==> src/rtl/alu_vec_pkg.sv <==
// Shared definitions for the ALU vector sequencer: sequencer states and the
// bit layout of the packed test vector and of the log record.
package alu_vec_pkg;

  localparam int NZVC_W = 4;
  localparam int N_BIT  = 3;
  localparam int Z_BIT  = 2;
  localparam int V_BIT  = 1;
  localparam int C_BIT  = 0;

  // Test vector, MSB first: {op, a, b, cin, exp_res, exp_nzvc}
  localparam int VEC_NZVC_OFF = 0;
  localparam int VEC_EXP_OFF  = NZVC_W;

  // Log record, MSB first: {index, res, nzvc, pass}
  localparam int LOG_PASS_OFF = 0;
  localparam int LOG_NZVC_OFF = 1;
  localparam int LOG_RES_OFF  = 1 + NZVC_W;

  typedef enum logic [2:0] {
    ST_IDLE,
    ST_FETCH,
    ST_DRIVE,
    ST_WAIT,
    ST_CHECK,
    ST_LOG,
    ST_DONE
  } state_e;

  function automatic int vec_w(input int op_w, input int data_w);
    return op_w + 3 * data_w + 5;
  endfunction

  function automatic int vec_cin_off(input int data_w);
    return NZVC_W + data_w;
  endfunction

  function automatic int vec_b_off(input int data_w);
    return NZVC_W + data_w + 1;
  endfunction

  function automatic int vec_a_off(input int data_w);
    return NZVC_W + 2 * data_w + 1;
  endfunction

  function automatic int vec_op_off(input int data_w);
    return NZVC_W + 3 * data_w + 1;
  endfunction

  function automatic int log_idx_off(input int data_w);
    return LOG_RES_OFF + data_w;
  endfunction

endpackage

==> src/rtl/alu_vec_ram.sv <==
// Vector table: one write port, one registered read port.
module alu_vec_ram
  import alu_vec_pkg::*;
#(
  parameter int DEPTH  = 32,
  parameter int WIDTH  = 107,
  parameter int ADDR_W = $clog2(DEPTH)
) (
  input  logic              clk,
  input  logic              we,
  input  logic [ADDR_W-1:0] waddr,
  input  logic [WIDTH-1:0]  wdata,
  input  logic              re,
  input  logic [ADDR_W-1:0] raddr,
  output logic [WIDTH-1:0]  rdata
);

  logic [WIDTH-1:0] mem_q [DEPTH];

  // NOTE: the storage and read register carry no reset so this maps onto block RAM;
  // the table contents intentionally survive a sequencer reset.
  always_ff @(posedge clk) begin
    if (we) begin
      mem_q[waddr] <= wdata;
    end
    if (re) begin
      rdata <= mem_q[raddr];
    end
  end

endmodule

==> src/rtl/alu_vector_sequencer.sv <==
// Issues stored ALU test vectors one at a time, checks each response and
// streams a per-vector log record over a valid/ready port.
module alu_vector_sequencer
  import alu_vec_pkg::*;
#(
  parameter int DATA_W  = 32,
  parameter int OP_W    = 6,
  parameter int DEPTH   = 32,
  parameter int ALU_LAT = 1,
  parameter int ADDR_W  = $clog2(DEPTH),
  parameter int VEC_W   = vec_w(OP_W, DATA_W)
) (
  input  logic                     clk,
  input  logic                     reset,
  input  logic                     ld_we,
  input  logic [ADDR_W-1:0]        ld_addr,
  input  logic [VEC_W-1:0]         ld_data,
  input  logic                     start,
  input  logic [ADDR_W:0]          num_vec,
  input  logic                     stop_on_fail,
  output logic [OP_W-1:0]          alu_op,
  output logic [DATA_W-1:0]        alu_a,
  output logic [DATA_W-1:0]        alu_b,
  output logic                     alu_cin,
  input  logic [DATA_W-1:0]        alu_res,
  input  logic [NZVC_W-1:0]        alu_nzvc,
  output logic                     log_valid,
  input  logic                     log_ready,
  output logic [ADDR_W+DATA_W+4:0] log_data,
  output logic                     busy,
  output logic                     done,
  output logic [ADDR_W:0]          fail_cnt,
  output logic [ADDR_W-1:0]        first_fail,
  output logic                     first_fail_vld
);

  localparam int LOG_W       = ADDR_W + DATA_W + 5;
  localparam int LAT_W       = (ALU_LAT > 1) ? $clog2(ALU_LAT) : 1;
  localparam int OFF_OP      = vec_op_off(DATA_W);
  localparam int OFF_A       = vec_a_off(DATA_W);
  localparam int OFF_B       = vec_b_off(DATA_W);
  localparam int OFF_CIN     = vec_cin_off(DATA_W);
  localparam int OFF_LOG_IDX = log_idx_off(DATA_W);

  localparam logic [LAT_W-1:0] LAT_LAST = LAT_W'(ALU_LAT - 1);
  localparam logic [ADDR_W:0]  DEPTH_N  = (ADDR_W + 1)'(DEPTH);

  state_e              state_q, state_d;
  logic [ADDR_W-1:0]   idx_q, idx_d;
  logic [ADDR_W:0]     num_q, num_d;
  logic                sof_q, sof_d;
  logic [LAT_W-1:0]    lat_q, lat_d;
  logic [DATA_W-1:0]   res_q, res_d;
  logic [NZVC_W-1:0]   nzvc_q, nzvc_d;
  logic [OP_W-1:0]     op_q, op_d;
  logic [DATA_W-1:0]   a_q, a_d;
  logic [DATA_W-1:0]   b_q, b_d;
  logic                cin_q, cin_d;
  logic [LOG_W-1:0]    log_q, log_d;
  logic [ADDR_W:0]     fail_cnt_q, fail_cnt_d;
  logic [ADDR_W-1:0]   first_fail_q, first_fail_d;
  logic                ffv_q, ffv_d;
  logic                done_q, done_d;

  logic [VEC_W-1:0]    rd_data;
  logic                ram_we;
  logic                chk_pass;
  logic                last_vec;

  assign busy     = (state_q != ST_IDLE) && (state_q != ST_DONE);
  assign ram_we   = ld_we && !busy;
  assign chk_pass = (res_q == rd_data[VEC_EXP_OFF +: DATA_W]) &&
                    (nzvc_q == rd_data[VEC_NZVC_OFF +: NZVC_W]);
  assign last_vec = ({1'b0, idx_q} + (ADDR_W + 1)'(1)) == num_q;

  // The read register holds the fetched vector until the next FETCH, so the
  // expected values are taken straight from it in CHECK.
  alu_vec_ram #(
    .DEPTH  (DEPTH),
    .WIDTH  (VEC_W),
    .ADDR_W (ADDR_W)
  ) u_ram (
    .clk   (clk),
    .we    (ram_we),
    .waddr (ld_addr),
    .wdata (ld_data),
    .re    (state_q == ST_FETCH),
    .raddr (idx_q),
    .rdata (rd_data)
  );

  // NOTE: every next-state variable is defaulted to its register first, so no
  // path through the case statement can infer a latch.
  always_comb begin
    state_d      = state_q;
    idx_d        = idx_q;
    num_d        = num_q;
    sof_d        = sof_q;
    lat_d        = lat_q;
    res_d        = res_q;
    nzvc_d       = nzvc_q;
    op_d         = op_q;
    a_d          = a_q;
    b_d          = b_q;
    cin_d        = cin_q;
    log_d        = log_q;
    fail_cnt_d   = fail_cnt_q;
    first_fail_d = first_fail_q;
    ffv_d        = ffv_q;
    done_d       = done_q;

    case (state_q)
      ST_IDLE, ST_DONE: begin
        if (start) begin
          num_d        = (num_vec > DEPTH_N) ? DEPTH_N : num_vec;
          sof_d        = stop_on_fail;
          idx_d        = '0;
          fail_cnt_d   = '0;
          first_fail_d = '0;
          ffv_d        = 1'b0;
          if (num_vec == '0) begin
            state_d = ST_DONE;
            done_d  = 1'b1;
          end else begin
            state_d = ST_FETCH;
            done_d  = 1'b0;
          end
        end
      end
      ST_FETCH: state_d = ST_DRIVE;
      ST_DRIVE: begin
        op_d    = rd_data[OFF_OP +: OP_W];
        a_d     = rd_data[OFF_A +: DATA_W];
        b_d     = rd_data[OFF_B +: DATA_W];
        cin_d   = rd_data[OFF_CIN];
        lat_d   = LAT_LAST;
        state_d = ST_WAIT;
      end
      ST_WAIT: begin
        if (lat_q == '0) begin
          res_d   = alu_res;
          nzvc_d  = alu_nzvc;
          state_d = ST_CHECK;
        end else begin
          lat_d = lat_q - LAT_W'(1);
        end
      end
      ST_CHECK: begin
        if (!chk_pass) begin
          if (fail_cnt_q != '1) begin
            fail_cnt_d = fail_cnt_q + (ADDR_W + 1)'(1);
          end
          if (!ffv_q) begin
            first_fail_d = idx_q;
            ffv_d        = 1'b1;
          end
        end
        log_d                              = '0;
        log_d[OFF_LOG_IDX +: ADDR_W]       = idx_q;
        log_d[LOG_RES_OFF +: DATA_W]       = res_q;
        log_d[LOG_NZVC_OFF +: NZVC_W]      = nzvc_q;
        log_d[LOG_PASS_OFF]                = chk_pass;
        state_d                            = ST_LOG;
      end
      ST_LOG: begin
        if (log_ready) begin
          if ((sof_q && !log_q[LOG_PASS_OFF]) || last_vec) begin
            state_d = ST_DONE;
            done_d  = 1'b1;
          end else begin
            idx_d   = idx_q + ADDR_W'(1);
            state_d = ST_FETCH;
          end
        end
      end
      default: state_d = ST_IDLE;
    endcase
  end

  // NOTE: state registers use non-blocking assignments so all flops sample
  // pre-edge values regardless of statement order.
  always_ff @(posedge clk) begin
    if (reset) begin
      state_q      <= ST_IDLE;
      idx_q        <= '0;
      num_q        <= '0;
      sof_q        <= 1'b0;
      lat_q        <= '0;
      res_q        <= '0;
      nzvc_q       <= '0;
      op_q         <= '0;
      a_q          <= '0;
      b_q          <= '0;
      cin_q        <= 1'b0;
      log_q        <= '0;
      fail_cnt_q   <= '0;
      first_fail_q <= '0;
      ffv_q        <= 1'b0;
      done_q       <= 1'b0;
    end else begin
      state_q      <= state_d;
      idx_q        <= idx_d;
      num_q        <= num_d;
      sof_q        <= sof_d;
      lat_q        <= lat_d;
      res_q        <= res_d;
      nzvc_q       <= nzvc_d;
      op_q         <= op_d;
      a_q          <= a_d;
      b_q          <= b_d;
      cin_q        <= cin_d;
      log_q        <= log_d;
      fail_cnt_q   <= fail_cnt_d;
      first_fail_q <= first_fail_d;
      ffv_q        <= ffv_d;
      done_q       <= done_d;
    end
  end

  assign alu_op         = op_q;
  assign alu_a          = a_q;
  assign alu_b          = b_q;
  assign alu_cin        = cin_q;
  assign log_valid      = (state_q == ST_LOG);
  assign log_data       = log_q;
  assign done           = done_q;
  assign fail_cnt       = fail_cnt_q;
  assign first_fail     = first_fail_q;
  assign first_fail_vld = ffv_q;

endmodule

==> config.mk <==
export PLATFORM = asap7
export DESIGN_NAME = alu_vector_sequencer
export DESIGN_NICKNAME = d
export VERILOG_FILES = /design/src/rtl/alu_vec_pkg.sv /design/src/rtl/alu_vec_ram.sv /design/src/rtl/alu_vector_sequencer.sv
export SDC_FILE = /design/constraint.sdc
export NUM_CORES = 2
export LEC_CHECK = 0
export BUFFER_PORTS_ARGS = -buffer_cell BUFx4_ASAP7_75t_R
export CAP_MARGIN = 15
export CELL_PAD_IN_SITES_DETAIL_PLACEMENT = 1
export CELL_PAD_IN_SITES_GLOBAL_PLACEMENT = 1
export CORE_MARGIN = 1
export CORE_UTILIZATION = 45
export CORNER = TC
export CTS_CLUSTER_DIAMETER = 5
export DETAILED_ROUTE_END_ITERATION = 8
export PLACE_DENSITY_LB_ADDON = 0.1
export SYNTH_ARGS = -nofsm -noshare
export SYNTH_HDL_FRONTEND = slang
export SYNTH_HIERARCHICAL = 1
export SYNTH_MINIMUM_KEEP_SIZE = 0
export SYNTH_SLANG_ARGS = --single-unit
==> constraint.sdc <==
# times in ps, capacitances in fF
create_clock -name clk -period 470 [get_ports clk]
set_input_delay 23.5 -clock clk [delete_from_list [all_inputs] [get_ports clk]]
set_output_delay 23.5 -clock clk [all_outputs]
set_load 2 [all_outputs]
# Word level (Yosys, flattened, before mapping)
# Memory sizes are Yosys's and may differ from the RTL's. A register that Yosys moved wholly into a read port is not among the register bits.
# Index checks and enable logic that the tools add are counted.
# W data, S select, Z words.
[totals]
ff_bits = 178
mem_bits_rw = 3424
in_bits = 160
out_inout_bits = 128
wordCells = 94
n_memories = 1
[classes]
addsub = 4
order_cmp = 1
eq_ne = 19
n_mux = 30
bitwise = 1
n_reduce_logical = 22
[mem_list]
columns = ["name", "words", "width", "rd", "rd_clocked_by_memory_dff", "write_ports", "line", "text"]
rows = [
  ["u_ram.mem_q", 32, 107, 1, 1, 1, "alu_vec_ram.sv:18", "logic [WIDTH-1:0] mem_q [DEPTH];"],
]
[ops]
columns = ["op", "n"]
rows = [
  ["$eq A32 B32 Y1", 1],
  ["$mux W5", 5],
  ["$mux W6", 4],
  ["$pmux W5 S2", 2],
  ["$pmux W3 S6", 1],
  ["$reduce_and A4 Y1", 4],
  ["$mux W3", 5],
  ["$ne A2 B2 Y1 const B", 6],
  ["$pmux W6 S2", 1],
  ["$eq A3 B3 Y1 const B", 3],
  ["$mux W1", 9],
  ["$add A5 B1 Y6 const B", 1],
  ["$add A6 B1 Y6 const B", 1],
  ["$eq A3 B2 Y1 const B", 2],
  ["$eq A6 B6 Y1", 1],
  ["$gt A6 B6 Y1 const B", 1],
  ["$logic_not A6 Y1", 1],
  ["$ne A6 B6 Y1 const B", 1],
  ["$pmux W1 S2", 3],
  ["$reduce_and A3 Y1", 2],
  ["$reduce_bool A2 Y1", 3],
  ["$add A5 B1 Y5 const B", 1],
  ["$eq A4 B4 Y1", 1],
  ["$logic_and A1 B1 Y1", 4],
  ["other kinds (11)", 14],
]

# Depth between registers and ports, before layout
[depth]
word_depth = 6
depth_mapped = 12
depth_no_buf = 7

# Cells and area by module
# Netlist, hierarchy kept.
[by_module_without_submodules]
columns = ["module", "n_inst", "cells_each", "area_per_inst_um2", "seq_area_each_um2"]
rows = [
  ["alu_vec_ram", 1, 17735, 2301.220, 1029.640],
  ["alu_vector_sequencer", 1, 884, 117.150, 51.613],
]

# Worst setup path before layout
# Ideal clock, no wire load.
[synth_timing]
path_kind = "reg2reg"
startpoint = "reg state_q[1]"
endpoint = "mem u_ram.mem_q[3][100]"
setup_time_ps = 5.8
t_arrival_ps = 363.6
t_required_ps = 464.2
slack_ps = 100.5
path_stages_with_launch = 12
path_buffers = 5
period_less_slack_ps = 369.5
cell_sequence = "DFFHQNx1 BUFx2 XNOR2x2 AND3x1 AND3x1 BUFx2 AND4x1 BUFx2 BUFx2 BUFx2 NOR2x1 AO21x1"
[synth_between]
elab_chain_len = 6
elab_cells_between_ends = 7
classes_between = "eq/ne (1); mux (2); reduce/logical (4)"
[synth_lines]
columns = ["item", "line", "text"]
rows = [
  ["start: declaration", "alu_vector_sequencer.sv:48", "state_e state_q, state_d;"],
  ["start signal: assignment", "alu_vector_sequencer.sv:201", "state_q <= state_d;"],
  ["$ne A3 B3 Y1 / $reduce_bool A3 Y1 (equally long branches)", "alu_vector_sequencer.sv:70", "assign busy = (state_q != ST_IDLE) && (state_q != ST_DONE);"],
  ["$logic_and A1 B1 Y1 *", "alu_vector_sequencer.sv:70", ""],
  ["$logic_not A1 Y1 *", "alu_vector_sequencer.sv:71", "assign ram_we = ld_we && !busy;"],
  ["$logic_and A1 B1 Y1 *", "alu_vector_sequencer.sv:71", ""],
  ["named net ram_we", "alu_vector_sequencer.sv:66", "logic ram_we;"],
  ["$mux W1 *", "alu_vec_ram.sv:23", "if (we) begin"],
  ["$mux W1 (implied by the code) *", "alu_vec_ram.sv:24", "mem_q[waddr] <= wdata;"],
  ["end: declaration", "alu_vec_ram.sv:18", ""],
]
# Mark *: on every way through the listed nets, which the timed path passes. The rest lies on a longest branch.

==> results.md <==
- Post-synthesis xor/xnor area fraction: 0.332%
- Sequential share of the synthesized area: 44.7%
- Clk pwr share: 36.7%
- Critical Path Start Type: flip-flop
- Dpl hpwl: 41200 µm
- Setup WS post-layout: -14.1 ps
- Layout Nets: 19.6k
- Crit path DAT: 613 ps
- CP required: 599 ps
- I/O pin total: 288
- H-Tree Depth: 6
- Tcrit/Tclk final: 103%
- P_int: 0.0418 W
- Final wirelength: 71400 µm
- Die ar.: 5670 µm²
- CTS tree: built
- Area occupied by multi-input gates: 1150 µm²
- Num rows: 271
- Avg WL per Cell: 3.44 µm
- RSZ-0062 raised after global routing: true
- Core box area: 5360 µm²
- Simple-gate share of the synthesized area: 21.8%
- DR WL M4: 5220 µm
- VDD IR-drop max: 6560 µV
- Pwr Total: 0.0557 W
- First-pass GRT wire length: 101000 µm
- Worst rel slew slack: -4.64%
- Post-synthesis adder-cell area fraction: 0%
- Global Route Usage Sum: 14.5%
- PwrDens: 19600 nW/µm²
- Vias in the first global route: 157k
- Ratio of cells with drive above 1 in the final layout: 27.9%
- Worst-path clk slew: 12 ps
- Synthesis-to-finish area growth: 17.6%
- TNS Setup: -14.1 ps
- Wl on M2: 29800 µm
- Largest net degree at the start of global routing: 95
- Static Leakage: 2720 nW
- Placed cell area: 2420 µm²
- Detail Route Antenna Nets: 0
- Worst Path Max Fanout: 83
- CTS buffer count: 573
- Initial Util: 45.1%
- Syn nets: 18.8k
- Status: finished with violations
- Switching Share: 25.0%
- Grt ovf: 0
- Crit Path Category: reg -> reg
- Starting DRT DRC Count: 4235
- Initial DRT Pass Iterations: 7
- Worst setup slack after placement: 24.1 ps
- Root Driver: BUFx16f
- Die Span X: 75.3 µm
- NetSw: 0.0139 W
- Syn avg cell area: 0.130 µm²
- Failing checks: slew limit, setup timing
- Complex-gate fraction of the synthesized area: 25.6%
- Min Tclk post-route: 484 ps
- Antenna Cells: 0
- Combinational Power Share: 24.1%
- Top layer in use: M7
- Slew Limit Fails: 21
- Vias/cell: 8.46
- Clk_skew: 20.6 ps
- Buffers added on ports: 287
- Final hold violation count: 0
- Syn Std Cell Area: 2420 µm²
- Tightest Pin Transition: 335 ps
- Final setup violating endpoints: 1
- Fill cell count: 33.9k
- CP Capture Type: flip-flop
- HP Class: in -> reg
- Sink Count: 3708
- Synth warnings: 33
- DIE HEIGHT: 75.3 µm
- Max clock buf depth: 4
- M3 wire length: 34900 µm
- Post-synth ARST share: 0%
- Vias: 176k
- Main synth FF type: DFFHQNx1
- Skew-Pair Late Insertion Delay: 150 ps
- Register area: 1080 µm²
- Final GP Congestion: 0.569
- DRC: 0
- Sequential share of power: 39.2%
- Post-route cell area: 2840 µm²
- Cell count after synthesis: 18.6k
- Count of different cell masters after synthesis: 43
- Synth Register Bits: 3708
- FMAX: 2070 MHz
- Max cap viols: 0
- Largest family of logic cells by synthesized area: compound AO/OA/AOI/OAI gates
[cells by family (layout without fill, tap and decap cells)]
family	after synthesis	in the layout
AO/OA/AOI/OAI	6077	6077
AND/OR/NAND/NOR	5987	5987
flip-flops	3708	3708
buffers and inverters	2797	4134
XOR/XNOR	50	50
[timing repair]
item,4_1_cts,5_1_grt
hold buffers,1111,0
setup buffers,0,23
hold endpoints to repair,3499,0
setup endpoints to repair,0,158
resized for setup,0,30
[cells in the mapped netlist (all sizes together) (93+ instances only)]
master,instances,area share [%]
AND2,389,1.4
AO33,96,0.58
NAND2,1239,4.5
AND3,95,0.34
BUF,1834,5.9
OR3,183,0.66
AOI211,315,2.3
OA33,100,0.60
OA211,1240,6.0
NOR2,3451,12
AO221,93,0.56
OR4,131,0.55
DFFHQN,3708,45
INV,963,1.7
OR2,469,1.7
OAI21,104,0.50
AO21,4038,15
[metal layers]
layer	vias to the layer above	track usage (%)
M1	64400	-
M2	102000	35.8
M3	8362	30.1
M4	1200	2.27
M5	4	2.00
M6	4	0.0130
M7	-	0.00193
[cell type report]
class / instances / share of cell area, %
clock buffer: 872 / 11.1
tap: 815 / 0.836
inverter: 963 / 1.52
multi-input combinational: 12100 / 40.6
clock inverter: 170 / 0.791
sequential: 3708 / 38.0
timing repair inverter: 2 / 0.00718
timing repair buffer: 2127 / 7.15
[metrics by stage]
stage	cells	hold slack, ps	utilization [%]
final	20800	30.7	53.0
after global routing	20800	17.0	53.0
after CTS	20700	0.0390	53.0
after detailed placement	18600	65.1	45.1
after global placement	18600	65.2	45.1
after floorplan	18600	31.7	-
[registers in the layout (all words and copies together), names as in the netlist, 5 cells and up]
register,cells
log_data,42
alu_op,6
alu_b,32
alu_a,32
num_q,6
u_ram/mem_q,3424
idx_q,5
first_fail,5
u_ram/rdata,107
fail_cnt,6
res_q,32
[worst paths after layout]
kind	startpoint	endpoint	slack, ps	cells after the start
worst max register to register	idx_q[0]	u_ram/rdata[56]	-14	10
worst max-delay path	idx_q[0]	u_ram/rdata[56]	-14	10
worst min register to register	u_ram/rdata[77]	u_ram/rdata[77]	70	2
worst min-delay path	ld_we	u_ram/mem_q[12][20]	31	5
[worst max-delay path, stage by stage (launching register included)]
cell,delay (ps)
DFFHQNx1,65
INVx5,21
BUFx6f,28
BUFx12f,23
BUFx10,36
OR2x2,52
OA211x2,28
AOI211x1,16
OR4x1,44
OA211x2,38
AO221x1,33
[power groups by stage]
stage	Combinational, W	Clock, W	Sequential (W)
after floorplan	0.0118	0	0.0217
after global placement	0.0129	0	0.0220
after detailed placement	0.0130	0	0.0220
after CTS	0.0134	0.0205	0.0218
after global routing	0.0141	0.0209	0.0221
final	0.0134	0.0204	0.0218
[cells in the final DEF, fill, tap and decap left out, drive strengths merged, types with 131 or more instances in the layout]
cell,n
AND2,389
BUF,2999
OR2,469
NAND2,1239
AOI211,315
OR4,131
INV,1113
OA211,1240
OR3,183
AO21,4038
DFFHQN,3708
NOR2,3451
Note: power is estimated with default switching activity, not from simulation.
